--- src/rtl/extmem_req_bridge.sv ---
// Request bridge from the accelerator external-memory port to a word-addressed memory:
// in-order request FIFO, bounded outstanding reads, in-order returns. Optional macro: REGION_CHECK_EN.
module extmem_req_bridge #(
  parameter int unsigned ADDR_W     = 32,
  parameter int unsigned DATA_W     = 32,
  parameter int unsigned REQ_DEPTH  = 8,
  parameter int unsigned MAX_OUTST  = 4,
  parameter int unsigned OFFSET_FMO = 4*(2**20),
  parameter int unsigned OFFSET_KEX = 6*(2**20),
  parameter int unsigned MEM_TOP    = 64*(2**20)
) (
  input  logic              clk,
  input  logic              rst,
  input  logic              request_extmem,
  input  logic              write_extmem,
  input  logic [ADDR_W-1:0] addr_extmem,
  input  logic [DATA_W-1:0] w_data,
  output logic              valid_extmem,
  output logic [DATA_W-1:0] data_extmem,
  output logic              mem_req,
  output logic              mem_we,
  output logic [ADDR_W-1:0] mem_addr,
  output logic [DATA_W-1:0] mem_wdata,
  input  logic              mem_gnt,
  input  logic              mem_rvalid,
  input  logic [DATA_W-1:0] mem_rdata,
  output logic              idle,
  output logic              ovf_err,
  output logic              region_err,
  output logic [31:0]       rd_cnt,
  output logic [31:0]       wr_cnt
);

  localparam int unsigned PTR_W = (REQ_DEPTH > 1) ? $clog2(REQ_DEPTH) : 1;
  localparam int unsigned CNT_W = $clog2(REQ_DEPTH + 1);
  localparam int unsigned OUT_W = $clog2(MAX_OUTST + 1);

  logic              fifo_we    [REQ_DEPTH];
  logic [ADDR_W-1:0] fifo_addr  [REQ_DEPTH];
  logic [DATA_W-1:0] fifo_wdata [REQ_DEPTH];

  logic [PTR_W-1:0] head_ptr_reg, tail_ptr_reg;
  logic [CNT_W-1:0] count_reg, count_next;
  logic [OUT_W-1:0] outst_reg, outst_next;
  logic             idle_reg, ovf_err_reg, valid_reg;
  logic [DATA_W-1:0] data_reg;
  logic [31:0]      rd_cnt_reg, wr_cnt_reg;

  logic              fifo_empty, fifo_full;
  logic              head_we, head_kill;
  logic [ADDR_W-1:0] head_addr;
  logic              read_blocked, pop, push_ok;
  logic              issue_rd, issue_wr, ret;
  logic              ret_zero;

  assign fifo_empty = (count_reg == '0);
  assign fifo_full  = (count_reg == CNT_W'(REQ_DEPTH));
  assign head_we    = fifo_we[head_ptr_reg];
  assign head_addr  = fifo_addr[head_ptr_reg];

  // A read at the head waits while the outstanding window is full; writes never wait on it.
  assign read_blocked = !head_we && (outst_reg == OUT_W'(MAX_OUTST));
  assign mem_req      = !fifo_empty && !read_blocked && !(head_kill && head_we);
  assign pop          = (mem_req && mem_gnt) || (!fifo_empty && head_kill && head_we);
  assign push_ok      = request_extmem && (!fifo_full || pop);
  assign issue_rd     = mem_req && mem_gnt && !head_we;
  assign issue_wr     = mem_req && mem_gnt && head_we;
  assign ret          = mem_rvalid && (outst_reg != '0);

  assign mem_we    = head_we;
  assign mem_addr  = head_kill ? '0 : head_addr;
  assign mem_wdata = fifo_wdata[head_ptr_reg];

  always_comb begin
    count_next = count_reg;
    if (push_ok && !pop)
      count_next = count_reg + CNT_W'(1);
    else if (!push_ok && pop)
      count_next = count_reg - CNT_W'(1);
  end

  always_comb begin
    outst_next = outst_reg;
    if (issue_rd && !ret)
      outst_next = outst_reg + OUT_W'(1);
    else if (!issue_rd && ret)
      outst_next = outst_reg - OUT_W'(1);
  end

  // Entry storage carries no reset; occupancy is governed by the pointers alone.
  always_ff @(posedge clk) begin
    if (push_ok) begin
      fifo_we[tail_ptr_reg]    <= write_extmem;
      fifo_addr[tail_ptr_reg]  <= addr_extmem;
      fifo_wdata[tail_ptr_reg] <= w_data;
    end
  end

  always_ff @(posedge clk) begin
    if (rst) begin
      head_ptr_reg <= '0;
      tail_ptr_reg <= '0;
      count_reg    <= '0;
      outst_reg    <= '0;
      idle_reg     <= 1'b1;
      ovf_err_reg  <= 1'b0;
      valid_reg    <= 1'b0;
      data_reg     <= '0;
      rd_cnt_reg   <= '0;
      wr_cnt_reg   <= '0;
    end else begin
      if (push_ok)
        tail_ptr_reg <= tail_ptr_reg + PTR_W'(1);
      if (pop)
        head_ptr_reg <= head_ptr_reg + PTR_W'(1);
      if (request_extmem && !push_ok)
        ovf_err_reg <= 1'b1;
      count_reg  <= count_next;
      outst_reg  <= outst_next;
      idle_reg   <= (count_next == '0) && (outst_next == '0);
      if (issue_rd)
        rd_cnt_reg <= rd_cnt_reg + 32'd1;
      if (issue_wr)
        wr_cnt_reg <= wr_cnt_reg + 32'd1;
      valid_reg <= ret;
      if (ret)
        data_reg <= ret_zero ? '0 : mem_rdata;
    end
  end

`ifdef REGION_CHECK_EN
  localparam int unsigned KQ_W = (MAX_OUTST > 1) ? $clog2(MAX_OUTST) : 1;
  localparam logic [ADDR_W-1:0] FMO_LO  = ADDR_W'(OFFSET_FMO);
  localparam logic [ADDR_W-1:0] FMO_HI  = ADDR_W'(OFFSET_KEX);
  localparam logic [ADDR_W-1:0] TOP_LIM = ADDR_W'(MEM_TOP);

  logic            fifo_kill [REQ_DEPTH];
  logic            kill_in;
  logic            kq_bits [MAX_OUTST];
  logic [KQ_W-1:0] kq_wr_ptr_reg, kq_rd_ptr_reg;
  logic            region_err_reg;

  assign kill_in = (addr_extmem >= TOP_LIM) ||
                   (write_extmem && ((addr_extmem < FMO_LO) || (addr_extmem >= FMO_HI)));
  assign head_kill = fifo_kill[head_ptr_reg];
  // Occupancy of the kill queue always equals outst, so no separate count is needed.
  assign ret_zero  = kq_bits[kq_rd_ptr_reg];
  assign region_err = region_err_reg;

  always_ff @(posedge clk) begin
    if (push_ok)
      fifo_kill[tail_ptr_reg] <= kill_in;
    if (issue_rd)
      kq_bits[kq_wr_ptr_reg] <= head_kill;
  end

  always_ff @(posedge clk) begin
    if (rst) begin
      kq_wr_ptr_reg  <= '0;
      kq_rd_ptr_reg  <= '0;
      region_err_reg <= 1'b0;
    end else begin
      if (issue_rd)
        kq_wr_ptr_reg <= (kq_wr_ptr_reg == KQ_W'(MAX_OUTST - 1)) ? '0 : kq_wr_ptr_reg + KQ_W'(1);
      if (ret)
        kq_rd_ptr_reg <= (kq_rd_ptr_reg == KQ_W'(MAX_OUTST - 1)) ? '0 : kq_rd_ptr_reg + KQ_W'(1);
      if (push_ok && kill_in)
        region_err_reg <= 1'b1;
    end
  end
`else
  logic unused_region_cfg;

  assign head_kill  = 1'b0;
  assign ret_zero   = 1'b0;
  assign region_err = 1'b0;
  assign unused_region_cfg = ^{OFFSET_FMO, OFFSET_KEX, MEM_TOP};
`endif

  assign valid_extmem = valid_reg;
  assign data_extmem  = data_reg;
  assign idle         = idle_reg;
  assign ovf_err      = ovf_err_reg;
  assign rd_cnt       = rd_cnt_reg;
  assign wr_cnt       = wr_cnt_reg;

endmodule
--- config.mk ---
export PLATFORM = ihp-sg13g2
export DESIGN_NAME = extmem_req_bridge
export DESIGN_NICKNAME = d
export VERILOG_FILES = /design/src/rtl/extmem_req_bridge.sv
export SDC_FILE = /design/constraint.sdc
export NUM_CORES = 1
export LEC_CHECK = 0
export CORE_MARGIN = 22
export CORE_UTILIZATION = 65
export CTS_BUF_LIST = sg13g2_buf_2 sg13g2_buf_4 sg13g2_buf_8
export DETAILED_ROUTE_END_ITERATION = 10
export DONT_BUFFER_PORTS = 1
export PLACE_DENSITY = 0.83
export SETUP_SLACK_MARGIN = 0.2
export SLEW_MARGIN = 5
export SYNTH_ARGS = -nofsm -noshare
export SYNTH_HDL_FRONTEND = slang
export SYNTH_SLANG_ARGS = --single-unit
--- constraint.sdc ---
create_clock -name clk -period 3.7 [get_ports clk]
set_input_delay 0.185 -clock clk [delete_from_list [all_inputs] [get_ports clk]]
set_output_delay 0.185 -clock clk [all_outputs]
set_load 0.01 [all_outputs]
--- ihp-sg13g2_excerpts/config.mk ---
# From ihp-sg13g2/config.mk (excerpt)
# The design's config.mk overrides what is set with ?=.
export DONT_USE_CELLS += \
sg13g2_lgcp_1 \
sg13g2_sighold \
sg13g2_slgcp_1 \
sg13g2_dfrbp_2
export IO_PLACER_V ?= Metal2
export IO_PLACER_H ?= Metal3
export MIN_ROUTING_LAYER    ?= Metal2
export MAX_ROUTING_LAYER    ?= Metal5
--- ihp-sg13g2_excerpts/tech.lef ---
# From ihp-sg13g2/lef/sg13g2_tech.lef (excerpt)
LAYER Metal1
  TYPE ROUTING ;
  DIRECTION HORIZONTAL ;
  PITCH 0.42 ;
  WIDTH 0.16 ;
END Metal1
LAYER Metal2
  TYPE ROUTING ;
  DIRECTION VERTICAL ;
  PITCH 0.48 ;
  WIDTH 0.20 ;
END Metal2
LAYER Metal3
  TYPE ROUTING ;
  DIRECTION HORIZONTAL ;
  PITCH 0.42 ;
  WIDTH 0.20 ;
END Metal3
LAYER Metal4
  TYPE ROUTING ;
  DIRECTION VERTICAL ;
  PITCH 0.48 ;
  WIDTH 0.20 ;
END Metal4
LAYER Metal5
  TYPE ROUTING ;
  DIRECTION HORIZONTAL ;
  PITCH 0.42 ;
  WIDTH 0.20 ;
END Metal5
# From ihp-sg13g2/lef/sg13g2_stdcell.lef (excerpt)
SITE CoreSite
  CLASS CORE ;
  SIZE 0.48 BY 3.78 ;
END CoreSite
--- ihp-sg13g2_excerpts/setRC.tcl ---
# From ihp-sg13g2/setRC.tcl (excerpt)
# kohm/um and pF/um, for estimates until the routed wires are extracted.
set_layer_rc -layer Metal2 -resistance 2.53519E-03 -capacitance 1.69121E-04
set_layer_rc -layer Metal3 -resistance 1.54329E-03 -capacitance 1.82832E-04
set_layer_rc -layer Metal4 -resistance 6.31424E-04 -capacitance 1.66454E-04
set_layer_rc -layer Metal5 -resistance 6.84051E-04 -capacitance 8.57431E-05
set_wire_rc -signal -resistance 2.07259E-03 -capacitance 1.73072E-04
set_wire_rc -clock -resistance 2.48603E-03 -capacitance 1.44812E-04
--- ihp-sg13g2_excerpts/cells.lib ---
/* Excerpt of the cell library that the flow read, with its values unchanged. It holds, for a
   selection of cell families, the type with the most instances after synthesis of the first run.
   Some cells of the worst setup path after layout of the first run are included. Some of that
   path's arcs have their delay table, with only the index points near the path's slews and loads.
   Where several tables fit an arc's edges, the slowest sets its delay; tables that set no delay on
   this path are left out. Further tables are examples, with their first few index points only.
   Everything else is left out. */
/* ihp-sg13g2/lib/sg13g2_stdcell_typ_1p20V_25C.lib */
library (sg13g2_stdcell_typ_1p20V_25C) {
  delay_model : table_lookup;
  capacitive_load_unit (1,pf);
  leakage_power_unit : "1pW";
  time_unit : "1ns";
  voltage_unit : "1V";
  nom_temperature : 25;
  nom_voltage : 1.2;
  operating_conditions (sg13g2_stdcell_typ_1p20V_25C) {
    process : 1;
    temperature : 25;
    voltage : 1.2;
  }
  power_lut_template (POWER_7x7ds1) {
    variable_1 : input_transition_time;
    variable_2 : total_output_net_capacitance;
  }
  lu_table_template (TIMING_DELAY_7x7ds1) {
    variable_1 : input_net_transition;
    variable_2 : total_output_net_capacitance;
  }
  power_lut_template (passive_POWER_7x1ds1) {
    variable_1 : input_transition_time;
  }
  cell (sg13g2_buf_1) {
    area : 7.2576;
    cell_leakage_power : 110.317;
    pin (X) {
      direction : "output";
      function : "A";
      max_capacitance : 0.3;
      timing () {
        related_pin : "A";
        timing_sense : positive_unate;
        timing_type : combinational;
        cell_rise (TIMING_DELAY_7x7ds1) {
          index_1 ("0.0966, 0.174, 0.3294, 0.6408");
          index_2 ("0.001, 0.0234, 0.039, 0.0648, 0.108");
          values ( \
            "0.0829743, 0.149228, 0.192875, 0.26469, 0.385024", \
            "0.103788, 0.170779, 0.214343, 0.286279, 0.406452", \
            "0.132908, 0.202704, 0.246186, 0.317797, 0.437829", \
            "0.172056, 0.249008, 0.292117, 0.363637, 0.483223" \
          );
        }
      }
    }
    pin (A) {
      direction : "input";
      capacitance : 0.00226339;
    }
  }
  cell (sg13g2_dfrbpq_1) {
    area : 48.9888;
    cell_leakage_power : 510.516;
    pin (Q) {
      direction : "output";
      function : "IQ";
      max_capacitance : 0.3;
      timing () {
        related_pin : "CLK";
        timing_sense : non_unate;
        timing_type : rising_edge;
        cell_rise (TIMING_DELAY_7x7ds1) {
          index_1 ("0.0186, 0.0966");
          index_2 ("0.039, 0.0648");
          values ( \
            "0.264872, 0.336742", \
            "0.303134, 0.374646" \
          );
        }
      }
    }
    pin (CLK) {
      direction : "input";
      capacitance : 0.00276968;
      internal_power () {
        rise_power (passive_POWER_7x1ds1) {
          index_1 ("0.0186, 0.0966");
          values ( \
            "0.0110468, 0.0106605" \
          );
        }
      }
    }
    pin (D) {
      direction : "input";
      capacitance : 0.00141962;
    }
    pin (RESET_B) {
      direction : "input";
      capacitance : 0.00508666;
    }
    ff (IQ,IQN) {
      clear : "RESET_B'";
      clocked_on : "CLK";
      next_state : "D";
    }
  }
  cell (sg13g2_mux2_1) {
    area : 18.144;
    cell_leakage_power : 246.339;
    pin (X) {
      direction : "output";
      function : "(!S*A0)+(S*A1)";
      max_capacitance : 0.3;
      timing () {
        related_pin : "A0";
        timing_sense : positive_unate;
        timing_type : combinational;
        cell_fall (TIMING_DELAY_7x7ds1) {
          index_1 ("0.0186, 0.0966, 0.174");
          index_2 ("0.001, 0.0234");
          values ( \
            "0.0971854, 0.171616", \
            "0.128783, 0.204304", \
            "0.152721, 0.23051" \
          );
        }
      }
      internal_power () {
        related_pin : "S";
        rise_power (POWER_7x7ds1) {
          index_1 ("0.0186, 0.0966, 0.174");
          index_2 ("0.001, 0.0234, 0.039");
          values ( \
            "0.00907677, 0.00945737, 0.00948487", \
            "0.00898543, 0.00934673, 0.00940513", \
            "0.00895423, 0.00924473, 0.00930633" \
          );
        }
      }
    }
    pin (A0) {
      direction : "input";
      capacitance : 0.00278055;
    }
    pin (A1) {
      direction : "input";
      capacitance : 0.00288461;
    }
    pin (S) {
      direction : "input";
      capacitance : 0.00505031;
    }
  }
  cell (sg13g2_mux4_1) {
    area : 38.1024;
    pin (X) {
      direction : "output";
      function : "(A0*(!S0*!S1))+(A1*(S0*!S1))+(A2*(!S0*S1))+(A3*(S0*S1))";
      max_capacitance : 0.3;
      timing () {
        related_pin : "S1";
        timing_sense : negative_unate;
        timing_type : combinational;
        when : "(A1 * !A3 * S0)";
        cell_fall (TIMING_DELAY_7x7ds1) {
          index_1 ("0.174, 0.3294");
          index_2 ("0.001, 0.0234");
          values ( \
            "0.163688, 0.241839", \
            "0.193455, 0.271671" \
          );
        }
      }
    }
    pin (A0) {
      direction : "input";
      capacitance : 0.0027824;
    }
    pin (A1) {
      direction : "input";
      capacitance : 0.00275974;
    }
    pin (A2) {
      direction : "input";
      capacitance : 0.00278105;
    }
    pin (A3) {
      direction : "input";
      capacitance : 0.00284281;
    }
    pin (S0) {
      direction : "input";
      capacitance : 0.00824878;
    }
    pin (S1) {
      direction : "input";
      capacitance : 0.00501805;
    }
  }
}
### Yosys cells after proc, flatten, opt, wreduce, memory -nomap -nowiden

Memory sizes are Yosys's and may differ from the RTL's. A register that Yosys moved wholly into a read port is not among the register bits.
Cells that the tools add are included.

| storage, ports and cells | value |
|---|---|
| bits in registers | 112 |
| RAM bits | 520 |
| bits of input ports | 102 |
| bits in latches | 0 |
| bits in read-only memories | 0 |
| word-level logic and storage cells | 61 |
| output and inout port bits | 166 |
| memories | 3 |

Memory list:

| name | words | bits a word | rd ports | clocked after memory_dff | wr ports | line | source |
|---|---|---|---|---|---|---|---|
| fifo_addr | 8 | 32 | 1 | 1 | 1 | 39 | `logic [ADDR_W-1:0] fifo_addr [REQ_DEPTH];` |
| fifo_wdata | 8 | 32 | 1 | 1 | 1 | 40 | `logic [DATA_W-1:0] fifo_wdata [REQ_DEPTH];` |
| fifo_we | 8 | 1 | 1 | 1 | 1 | 38 | `logic fifo_we [REQ_DEPTH];` |

| cells by class | value |
|---|---|
| shift-type cells | 0 |
| equality and inequality tests | 2 |
| reduce and logical (&&, ||, !) cells | 26 |
| multiply operators | 0 |
| magnitude comparators | 0 |
| divide/modulo/power cells | 0 |
| add/sub/neg operators | 8 |
| mux-type cells | 12 |
| bitwise logic cells | 0 |

Operators with widths:

| kind | count |
|---|---|
| adder 32 x 1 -> 32 bit (second input constant) | 2 |
| 2-to-1 mux 3 bit | 8 |
| logical AND 1 bit | 13 |
| adder 3 x 1 -> 3 bit (second input constant) | 3 |
| logical NOT 1 bit | 8 |
| logical NOT 4 bit | 2 |
| 2-to-1 mux 4 bit | 2 |
| adder 4 x 1 -> 4 bit (second input constant) | 1 |
| == test 4 bit (second input constant) | 1 |
| subtractor 4 x 1 -> 4 bit (second input constant) | 1 |
| == test 3 bit (second input constant) | 1 |
| logical NOT 3 bit | 1 |
| nonzero test 3 bit | 1 |
| subtractor 3 x 1 -> 3 bit (second input constant) | 1 |
| 2-to-1 mux 1 bit | 2 |
| logical OR 1 bit | 1 |

### Longest topological paths before layout

Gate-level depths: netlist of the first run.

| logic depth | value |
|---|---|
| depth after elaboration | 13 |
| gate-level depth with buffers | 14 |
| gate-level depth less buffers | 7 |

### Least setup slack after synthesis of the first run

No wires, ideal clock.

| timing | value |
|---|---|
| path kind | register -> register |
| from | register with a tool-made name |
| to | memory fifo_addr[3][0] |
| arrival | 1574 ps |
| cell stages (with the launch flop) | 15 |
| setup slack | 2004 ps |
| data required time | 3578 ps |
| cells stage by stage | dfrbpq_1 -> buf_8 -> mux2_1 -> mux4_1 -> buf_2 -> o21ai_1 -> buf_4 -> a21oi_2 -> and2_1 -> buf_8 -> nand3_1 -> buf_2 -> buf_8 -> buf_8 -> mux2_1 |

RTL lines:

| what | line |
|---|---|
| end, declared | 39 |

### The excerpt's cells in the synthesized netlist of the first run

Instances and area:

| library cell | count | area of all instances (µm²) |
|---|---|---|
| dfrbpq_1 | 635 | 31107.9 |
| mux2_1 | 590 | 10705.0 |
| buf_1 | 153 | 1110.4 |
| mux4_1 | 129 | 4915.2 |
| other types (31) | 513 | 5697.2 |
| all cells | 2020 | 53535.6 |

### Worst setup path after layout of the first run, arc by arc

With extracted wires. A load is pins plus wire; the timer also models wire resistance, so a delay can differ from the table's value at that load.

| launch | value |
|---|---|
| path kind | register -> output |
| clock arrival at the launching flip-flop | 0.3459 ns |

Arc by arc:

| library cell | arc | transitions | wire delay to the input (ns) | input slew (ns) | fanout | output load (pF) | arc delay (ns) | output arrival (ns) |
|---|---|---|---|---|---|---|---|---|
| dfrbpq_1 | CLK to Q | rise to rise | 0.0000 | 0.0313 | 6 | 0.0498 | 0.3007 | 0.6466 |
| buf_1 | A to X | rise to rise | 0.0003 | 0.2063 | 5 | 0.0378 | 0.2173 | 0.8643 |
| buf_1 | A to X | rise to rise | 0.0007 | 0.1602 | 8 | 0.0666 | 0.2863 | 1.1512 |
| buf_1 | A to X | rise to rise | 0.0008 | 0.2749 | 8 | 0.0610 | 0.2957 | 1.4477 |
| buf_1 | A to X | rise to rise | 0.0005 | 0.2528 | 7 | 0.0454 | 0.2477 | 1.6958 |
| buf_1 | A to X | rise to rise | 0.0012 | 0.1906 | 8 | 0.0585 | 0.2715 | 1.9686 |
| buf_1 | A to X | rise to rise | 0.0011 | 0.2426 | 8 | 0.0574 | 0.2790 | 2.2487 |
| buf_1 | A to X | rise to rise | 0.0008 | 0.2382 | 8 | 0.0619 | 0.2908 | 2.5404 |
| mux4_1 | S1 to X | rise to fall | 0.0008 | 0.2563 | 1 | 0.0053 | 0.1944 | 2.7356 |
| mux2_1 | A0 to X | fall to fall | 0.0001 | 0.0521 | 1 | 0.0199 | 0.1736 | 2.9092 |

| at the end point | value |
|---|---|
| arrival | 2.9098 ns |
| data required time | 3.5150 ns |
| setup slack | 0.6052 ns |

==> impl_metrics.py, run 1 <==
metrics = {
    "global_route": {
        "gr-total-overflow": 0,
        "grt_pass1_wl_mm": 138.2,
        "track_usage": 0.1074,
        "grt_max_degree": 113,
        "antenna_found_initial": 1,
        "first_global_vias": 18290,
    },
    "worst_hold_path": {
        "hold_end": "outst_reg[2]",
        "hp-start": "mem_rvalid",
        "hold_path_class": "in2reg",
        "min_path_cells": 3,
    },
    "floorplan": {
        "die_area_mm2": 0.1096,
        "well_tap_count": 0,
        "start_util": 0.6590,
        "rows": 75,
        "num_io_pins": 268,
        "dieWidth_um": 331.0,
        "die_h_um": 331.0,
        "core_mm2": 0.08124,
    },
    "critical_path": {
        "cpMaxStageDelayCell": "dfrbpq_1",
        "path_delay_family": "buffers and inverters",
        "rr_endpoint": "fifo_addr[7][17]",
        "critPathRequiredTime_ns": 3.51,
        "slowest_delay_ns": 0.30,
        "crit_arrival_ns": 2.91,
        "crit_path_end_kind": "output pin",
        "reg2reg_depth": 10,
        "reg2reg_setup_slack_ns": 0.89,
        "crit_buf_inv": 7,
        "crit_fanout": 8,
        "crit_path_cell_trace": "buf_1 -> buf_1 -> buf_1 -> buf_1 -> buf_1 -> buf_1 -> buf_1 -> mux4_1 -> mux2_1",
        "cp-start-kind": "flip-flop",
        "cpMostUsedCell": "buf_1",
        "crit_type": "reg2out",
    },
    "status": {
        "violations": "fanout limit",
        "status": "finished with violations",
    },
    "route": {
        "wl_metal2_mm": 48.86,
        "routedWlPerCell_um": 32.88,
        "first_pass_iters": 4,
        "ant_nets": 0,
        "vias": 16740,
        "drt_iter0_markers": 688,
        "vias_per_cell": 6.011,
        "drc": 0,
        "drt-total-wl_mm": 91.55,
        "wl_metal4_mm": 1.360,
        "wl_metal3_mm": 41.33,
    },
    "synth": {
        "yosys_warnings": 1,
        "yosys-top-cells-area": "dfrbpq_1 58%, mux2_1 20%, mux4_1 9.2%",
        "synth_largest_area_cell": "dfrbpq_1",
        "synth_comb_area_leader": "multiplexers",
        "synthCells": 2020,
        "synth_xor_area_frac": 0.01979,
        "yosysUniqueCellTypes": 35,
        "synth-seq-cells": 635,
        "syn-mean-instance-area_um2": 26.50,
        "ys_seq_area_frac": 0.5811,
        "ys.flop_type": "dfrbpq_1",
        "synth_compound_area_frac": 0.009963,
        "synthMuxAreaShare": 0.2918,
        "syn_area_mm2": 0.05354,
        "synth_top_area_share": 0.5811,
        "yosys.area_share.simple": 0.04623,
    },
    "sta": {
        "drv_slew": 0,
        "rsz0062_at_grt": "no",
        "finalSetupViolations": 0,
        "drv_fanout": 1,
        "min_period_ns": 3.095,
        "setup_tns_ns": 0,
        "clock_skew_ns": 0.01425,
        "relSlewSlack": 0.7571,
        "max_freq_mhz": 323.1,
        "fin_crit_sh": 0.8364,
        "tightestPinTransition_ns": 0.6090,
        "hold_viol": 0,
    },
    "final_layout": {
        "areaGrowthSynthToFinish_pct": 13.32,
        "nets": 2886,
        "largest_registers": "fifo_addr (256), fifo_wdata (256)",
        "final_util": 0.7468,
        "drive_gt1_frac": 0.04240,
    },
    "clock_network": {
        "cts_max_path_buffers": 3,
        "cts_sinks": 635,
        "ctsResizeCount": 0,
        "clk_pin_slew_ns": 0.03,
        "h-tree-depth": 4,
        "clkLatencyLatePin_ns": 0.36,
        "numCtsBuffers": 97,
        "cts_tree": "built",
        "cts_root_buffer": "buf_8",
    },
    "job": {
        "cap_violations": 0,
    },
    "power": {
        "finalPower_w": 0.01721,
        "switching_share": 0.1846,
        "pwr-share-comb": 0.145,
        "leakage_nw": 1733,
        "p_sw_w": 0.003177,
        "cellPowerDensity_mw_per_mm2": 283.6,
        "max-vdd-ir-drop_mv": 3.647,
        "pwr-share-seq": 0.647,
        "pwr-share-clk": 0.208,
        "intPower_w": 0.01403,
    },
    "place": {
        "portBuffers": 0,
        "place.gp.congestion": 0.5465,
        "dp_hpwl_mm": 66.22,
    },
}
## power groups by stage
stage	combinational, W	sequential, W	clock (W)
after floorplan	0.00201	0.0110	0
after global placement	0.00230	0.0112	0
after detailed placement	0.00235	0.0112	0
after CTS	0.00250	0.0111	0.00360
after global routing	0.00271	0.0112	0.00383
final	0.00249	0.0111	0.00358
## tightest hold or removal path, delay by kind of cell
kind	cells	cell delay (ns)
AO/OA/AOI/OAI	1	0.08
AND/OR/NAND/NOR	2	0.10
## through the flow
step | instances | hold slack, ns | cell area (µm²) | setup slack [ns]
final | 2784 | 0.04384 | 60670 | 0.6052
after global routing | 2784 | 0.03327 | 60670 | 0.3390
after CTS | 2764 | 0.008403 | 60520 | 0.5475
after detailed placement | 2565 | 0.2702 | 56570 | 0.8339
after global placement | 2565 | 0.2749 | 56570 | 0.8908
after floorplan | 2654 | 0.2894 | 58140 | 2.004
## cells in the final DEF, fill, tap and decap left out, drive strengths merged, types with 8 or more instances in the layout
master and count:
a21oi 42, and2 11, buf 262, dfrbpq 635, dlygate4sd3 101, inv 17, mux2 590, mux4 129
nand2 88, nand3 28, nand4 17, nor2 89, nor3 16, nor4 8, tiehi 635, xnor2 33
xor2 40
## logic make-up (layout without fill, tap and decap cells)
family,count (synthesis),in the layout
buffers and inverters,251,380
muxes,719,719
DFF,635,635
xor gates and xnor gates,73,73
and+or+nand+nor,285,285
other,2,637
AOI/OAI and AO/OA,55,55
## what timing repair did
action,in CTS,in global routing
hold endpoints to repair,634,0
hold buffers,101,0
setup buffers,0,0
## cell usage after synthesis, types with 5 or more instances
library cell and number:
buf_8 51, a21oi_1 41, nor3_1 10, buf_1 153, nor3_2 6, nand4_1 17, nor2_1 86, xor2_1 40
xnor2_1 33, and2_1 11, nand2_1 88, nor2b_1 6, dfrbpq_1 635, mux2_1 590, mux4_1 129, nand2b_1 5
buf_2 23, nand3_1 28, buf_4 8, o21ai_1 6, and4_1 7, inv_1 16
## layout make-up
cell class                 instances  area, µm²
fill                            2935      20570
clock buffer                      97       2288
clock inverter                     1      10.89
tie                              636       4616
antenna                            1      5.443
sequential                       635      31110
inverter                          16      87.09
timing repair buffer             266       2863
multi-input combinational       1132      19690
## per-layer routing
metal	part of all wire	vias to the layer above	global-route usage
Metal2	0.53	7797	0.2619
Metal5	0	-	0
Metal1	-	8707	-
Metal3	0.45	232	0.1754
Metal4	0.015	0	0.001099
## worst max-delay path by stage
stage | start | end | slack (ns) | cells after the start
5_1_grt | flip-flop | mem_addr[3] | 0.34 | 9
2_1_floorplan | flip-flop | fifo_addr[3][0] | 2.00 | 14
3_3_place_gp | flip-flop | fifo_wdata[3][26] | 0.89 | 10
3_5_place_dp | flip-flop | fifo_wdata[3][29] | 0.83 | 10
4_1_cts | flip-flop | mem_addr[3] | 0.55 | 7
6_report | flip-flop | mem_addr[3] | 0.61 | 9
No activity file was read; power rests on OpenSTA's default activity.
==> inputs of run 2 (changes only) <==
--- a/config.mk
+++ b/config.mk
@@ -6,11 +6,11 @@
 export NUM_CORES = 1
 export LEC_CHECK = 0
 export CORE_MARGIN = 22
-export CORE_UTILIZATION = 65
+export CORE_UTILIZATION = 63
 export CTS_BUF_LIST = sg13g2_buf_2 sg13g2_buf_4 sg13g2_buf_8
 export DETAILED_ROUTE_END_ITERATION = 10
 export DONT_BUFFER_PORTS = 1
-export PLACE_DENSITY = 0.83
+export PLACE_DENSITY = 0.8
 export SETUP_SLACK_MARGIN = 0.2
 export SLEW_MARGIN = 5
 export SYNTH_ARGS = -nofsm -noshare
==> constraint.sdc (replaced) <==
create_clock -name clk -period 3 [get_ports clk]
set_input_delay 0.15 -clock clk [delete_from_list [all_inputs] [get_ports clk]]
set_output_delay 0.15 -clock clk [all_outputs]
set_load 0.01 [all_outputs]
==> run 2 against run 1 <==
  * The run still ends with fanout limit unresolved
  * Global-route usage decreased by 0.39 points
  * First-iteration DRC count fell by 2.9%
  * Worst hold slack improved by 0.0027 ns
  * Via count down 1.1%
  * Die area up 2.8%
  * Critical path depth fell by 2
  * Sequential share of layout area fell by 0.22 points
  * Combinational power grew 23%
  * Routed wire length down 0.17%
  * Clock power increased by 23%
  * Non-clock buffer count increased by 6
  * Largest cell class unchanged
==> impl_metrics.py, run 2 (synthesized netlist as in run 1, its figures left out) <==
metrics = {
    "sta": {
        "rsz0062_at_grt": "no",
        "timing.final.ws_setup_ns": 0.4427,
        "clock_skew_ns": 0.009730,
        "drv_slew": 0,
        "tightestPinTransition_ns": 0.5252,
        "finalSetupViolations": 0,
        "relSlewSlack": 0.7905,
        "drv_fanout": 1,
        "hold_viol": 0,
        "setup_tns_ns": 0,
        "fin_crit_sh": 0.8524,
        "max_freq_mhz": 391.0,
        "hold_ws_ns": 0.04651,
        "min_period_ns": 2.557,
    },
    "route": {
        "routedWlPerCell_um": 32.76,
        "wl_metal4_um": 992,
        "drt-total-wl_mm": 91.39,
        "drc": 0,
        "ant_nets": 0,
        "first_pass_iters": 4,
        "vias_per_cell": 5.930,
        "vias": 16550,
        "wl_metal2_mm": 49.06,
        "drt_iter0_markers": 668,
        "wl_metal3_mm": 41.33,
    },
    "clock_network": {
        "cts_max_path_buffers": 3,
        "cts_root_buffer": "buf_8",
        "h-tree-depth": 4,
        "clk_pin_slew_ns": 0.03,
        "cts_sinks": 635,
        "cts_tree": "built",
        "numCtsBuffers": 97,
        "clkLatencyLatePin_ns": 0.36,
    },
    "floorplan": {
        "rows": 76,
        "die_h_um": 335.5,
        "die_area_mm2": 0.1126,
        "well_tap_count": 0,
        "core_mm2": 0.08370,
        "num_io_pins": 268,
        "dieWidth_um": 335.5,
        "start_util": 0.6396,
    },
    "global_route": {
        "first_global_vias": 18200,
        "metal4_usage": 0.0003408,
        "grt_pass1_wl_mm": 137.1,
        "track_usage": 0.1036,
        "metal2_usage": 0.2534,
        "busiest_layer": "Metal2",
        "gr-total-overflow": 0,
        "grt_max_degree": 114,
        "gr-usage-metal3": 0.1689,
        "antenna_found_initial": 2,
    },
    "critical_path": {
        "crit_path_cell_trace": "buf_1 -> buf_1 -> buf_1 -> buf_2 -> buf_2 -> mux4_1 -> mux2_1",
        "crit_type": "reg2out",
        "critPathRequiredTime_ns": 2.85,
        "crit_path_end_kind": "output pin",
        "cpMostUsedCell": "buf_1",
        "cp-start-kind": "flip-flop",
        "cpMaxStageDelayCell": "mux4_1",
        "slowest_delay_ns": 0.30,
        "crit_arrival_ns": 2.41,
        "crit_fanout": 8,
    },
    "status": {
        "status": "finished with violations",
        "violations": "fanout limit",
    },
    "place": {
        "dp_cells": 2571,
        "place_ws_ns": 0.4022,
        "portBuffers": 0,
        "place.gp.congestion": 0.5652,
        "dp_hpwl_mm": 65.95,
    },
    "final_layout": {
        "final_cells": 2790,
        "nFillCells": 3225,
        "areaGrowthSynthToFinish_pct": 13.80,
        "layout_common_cells": "635 x dfrbpq_1, 635 x tiehi, 590 x mux2_1, 129 x mux4_1, 122 x buf_1",
        "antenna_cells": 0,
        "drive_gt1_frac": 0.05771,
        "largest_registers": "fifo_addr (256), fifo_wdata (256)",
        "nets": 2892,
    },
    "power": {
        "leakage_nw": 1855,
        "cellPowerDensity_mw_per_mm2": 347.9,
        "max-vdd-ir-drop_mv": 2.995,
        "finalPower_w": 0.02119,
    },
    "job": {
        "cap_violations": 0,
    },
    "worst_hold_path": {
        "hold_path_class": "in2reg",
    },
}
## run 2: worst max-delay path: cells and delay by family (launching register included)
family,cells,cell delay [ns]
muxes,2,0.46
DFF,1,0.24
buffers and inverters,5,1.34
## run 2: stage by stage
step,cell area (µm²),utilization
3_5_place_dp,56820,0.6788
5_1_grt,60920,0.7278
4_1_cts,60780,0.7261
6_report,60920,0.7278
3_3_place_gp,56820,0.6788
2_1_floorplan,58140,-
## run 2: repair_timing
item                                    in CTS  in global routing
resized for setup                            5                  3
setup buffers                                0                  0
endpoints found under the setup margin      13                  6
hold buffers                               101                  0
hold endpoints to repair                   635                  0
## run 2: final timing paths
check	startpoint	to	slack, ns	cells past startpoint
max reg2reg	flip-flop	fifo_addr[3][13]	0.56	9
max	flip-flop	mem_addr[10]	0.44	7
min	request_extmem	count_reg[1]	0.05	4
min reg2reg	tail_ptr_reg[0]	tail_ptr_reg[0]	0.31	2
## run 2: layout make-up
cell class	instances	area (µm²)	share of cell area
flip-flops and latches	635	31110	0.5106
multi-input cells	1132	19690	0.3232
tie cells	636	4616	0.07577
repair buffers	272	3119	0.05120
clock buffers	97	2288	0.03756
inverters	16	87.09	0.001430
clock inverters	2	16.33	0.0002680
## run 2: power breakdown
part / switching (W) / total [W] / internal, W
clock: 0.00201 / 0.00440 / 0.00238
sequential: 0.000524 / 0.0137 / 0.0132
combinational: 0.00135 / 0.00307 / 0.00172
total: 0.00388 / 0.0212 / 0.0173
## run 2: per-layer routing
| layer | share of wire | vias up |
|---|---|---|
| Metal4 | 0.011 | 2 |
| Metal2 | 0.54 | 7665 |
| Metal5 | 0.00015 | - |
| Metal1 | - | 8707 |
| Metal3 | 0.45 | 172 |
==> inputs of run 3 (changes only) <==
--- a/config.mk
+++ b/config.mk
@@ -11,6 +11,7 @@
 export DETAILED_ROUTE_END_ITERATION = 10
 export DONT_BUFFER_PORTS = 1
 export PLACE_DENSITY = 0.8
+export RECOVER_POWER = 100
 export SETUP_SLACK_MARGIN = 0.2
 export SLEW_MARGIN = 5
 export SYNTH_ARGS = -nofsm -noshare
==> run 3 against run 2 <==
  * The run still ends with fanout limit unresolved
  * Routed wire length is 0.14% lower
  * Clock power hardly changed
  * Count of clock-buffer cells in the layout stayed put
  * Fmax is 3.1% lower
  * Largest cell class unchanged
  * Largest power group unchanged
  * Highest routed layer unchanged
==> impl_metrics.py, run 3 (synthesized netlist as in run 1, its figures left out) <==
metrics = {
    "clock_network": {
        "h-tree-depth": 4,
        "cts_max_path_buffers": 3,
        "cts_sinks": 635,
        "clkLatencyLatePin_ns": 0.36,
        "cts_setup_buffers": 0,
        "cts_tree": "built",
        "cts_root_buffer": "buf_8",
        "numCtsBuffers": 97,
        "clk_pin_slew_ns": 0.03,
    },
    "critical_path": {
        "slowest_delay_ns": 0.35,
        "crit_path_end_kind": "output pin",
        "crit_path_cell_trace": "buf_1 -> buf_1 -> buf_1 -> buf_2 -> buf_2 -> mux4_1 -> mux2_1",
        "reg2reg_depth": 9,
        "crit_type": "reg2out",
        "crit_arrival_ns": 2.49,
        "crit_fanout": 8,
        "cpMostUsedCell": "buf_1",
        "cpMaxStageDelayCell": "buf_1",
        "critPathRequiredTime_ns": 2.85,
        "cp-start-kind": "flip-flop",
    },
    "sta": {
        "max_freq_mhz": 379.1,
        "drv_slew": 0,
        "setup_tns_ns": 0,
        "hold_viol": 0,
        "relSlewSlack": 0.7916,
        "min_period_ns": 2.638,
        "rsz0062_at_grt": "no",
        "drv_fanout": 1,
        "finalSetupViolations": 0,
        "tightestPinTransition_ns": 0.5225,
        "fin_crit_sh": 0.8794,
        "clock_skew_ns": 0.009864,
    },
    "final_layout": {
        "antenna_cells": 0,
        "drive_gt1_frac": 0.04480,
        "nets": 2892,
        "final_util": 0.7258,
        "largest_registers": "fifo_addr (256), fifo_wdata (256)",
        "areaGrowthSynthToFinish_pct": 13.48,
        "layout_common_cells": "635 x dfrbpq_1, 635 x tiehi, 590 x mux2_1, 150 x buf_1, 129 x mux4_1",
    },
    "power": {
        "cellPowerDensity_mw_per_mm2": 348.7,
        "p_sw_w": 0.003876,
        "pwr-share-seq": 0.648,
        "switching_share": 0.1830,
        "intPower_w": 0.01730,
        "pwr-share-clk": 0.207,
        "pwr-share-comb": 0.145,
        "max-vdd-ir-drop_mv": 5.047,
        "leakage_nw": 1859,
        "finalPower_w": 0.02118,
    },
    "route": {
        "drt-total-wl_mm": 91.27,
        "drc": 0,
        "wl_metal2_mm": 49.12,
        "vias_per_cell": 5.919,
        "wl_metal3_mm": 41.28,
        "wl_metal4_um": 853,
        "routedWlPerCell_um": 32.71,
        "ant_nets": 0,
        "vias": 16520,
        "drt_iter0_markers": 673,
        "first_pass_iters": 4,
    },
    "floorplan": {
        "core_mm2": 0.08370,
        "die_area_mm2": 0.1126,
        "num_io_pins": 268,
        "dieWidth_um": 335.5,
        "die_h_um": 335.5,
        "well_tap_count": 0,
        "start_util": 0.6396,
        "rows": 76,
    },
    "worst_hold_path": {
        "min_path_cells": 4,
        "hold_path_class": "in2reg",
    },
    "global_route": {
        "antenna_found_initial": 2,
        "first_global_vias": 18200,
        "track_usage": 0.1036,
        "grt_max_degree": 114,
        "gr-total-overflow": 0,
        "grt_pass1_wl_mm": 137.1,
    },
    "place": {
        "place.gp.congestion": 0.5652,
        "dp_hpwl_mm": 65.95,
        "portBuffers": 0,
    },
    "job": {
        "cap_violations": 0,
    },
    "status": {
        "violations": "fanout limit",
        "status": "finished with violations",
    },
}
==> run 3: cell types whose count changed in the layout (fill, tap and decap cells not counted) <==
cell     previous run  this run
nor4_2              4         1
buf_2              30        10
buf_8             101        99
a21oi_2             1         0
nor2_2              3         1
nor2_1             86        88
buf_1             122       150
nor3_2              6         4
nor4_1              4         7
nor3_1             10        12
a21oi_1            41        42
buf_4              15         9
==> run 3: final cells by class <==
class / instances / area [µm²]
flip-flops and latches: 635 / 31110
fillers: 3249 / 22950
multi-input cells: 1132 / 19630
tie cells: 636 / 4616
repair buffers: 272 / 3006
clock buffers: 97 / 2288
inverters: 16 / 87.09
clock inverters: 2 / 16.33
==> run 3: final timing paths <==
| check | startpoint | to | slack, ns |
|---|---|---|---|
| max | flip-flop | mem_wdata[31] | 0.36 |
| min | request_extmem | count_reg[1] | 0.05 |
| max reg2reg | flip-flop | fifo_addr[7][18] | 0.39 |
| min reg2reg | fifo_wdata[5][2] | fifo_wdata[5][2] | 0.32 |
==> run 3: timing repair <==
item                                    in CTS  in global routing
hold buffers                               101                  0
resized for setup                            5                  3
gates cloned                                 0                  0
hold endpoints to repair                   635                  0
endpoints found under the setup margin      13                  6
==> run 3: through the flow <==
stage / worst slack [ns] / instances / area [µm²] / hold WS (ns)
floorplan: 1.304 / 2654 / 58140 / 0.2558
global placement: 0.4516 / 2571 / 56820 / 0.2425
detailed placement: 0.4022 / 2571 / 56820 / 0.2477
CTS: 0.2837 / 2771 / 60780 / 0.01621
global route: 0.1156 / 2790 / 60750 / 0.009364
finish: 0.3619 / 2790 / 60750 / 0.04670
==> run 3: power groups by stage <==
| stage | sequential (W) | clock [W] | combinational (W) |
|---|---|---|---|
| 5_1_grt | 0.0138 | 0.00473 | 0.00333 |
| 4_1_cts | 0.0137 | 0.00445 | 0.00309 |
| 2_1_floorplan | 0.0136 | 0 | 0.00248 |
| 3_5_place_dp | 0.0138 | 0 | 0.00291 |
| 3_3_place_gp | 0.0138 | 0 | 0.00285 |
| 6_report | 0.0137 | 0.00439 | 0.00306 |
==> run 3: layer usage <==
layer | track usage | vias up | share of wire
Metal4 | 0.0003408 | 2 | 0.0093
Metal2 | 0.2534 | 7652 | 0.54
Metal3 | 0.1689 | 152 | 0.45
Metal1 | - | 8709 | -
Metal5 | 0 | - | 0.00015
==> run 3: critical path: cells and delay by family (launching register included) <==
kind                   cells  cell delay (ns)
DFF                        1             0.24
muxes                      2             0.47
buffers and inverters      5             1.43
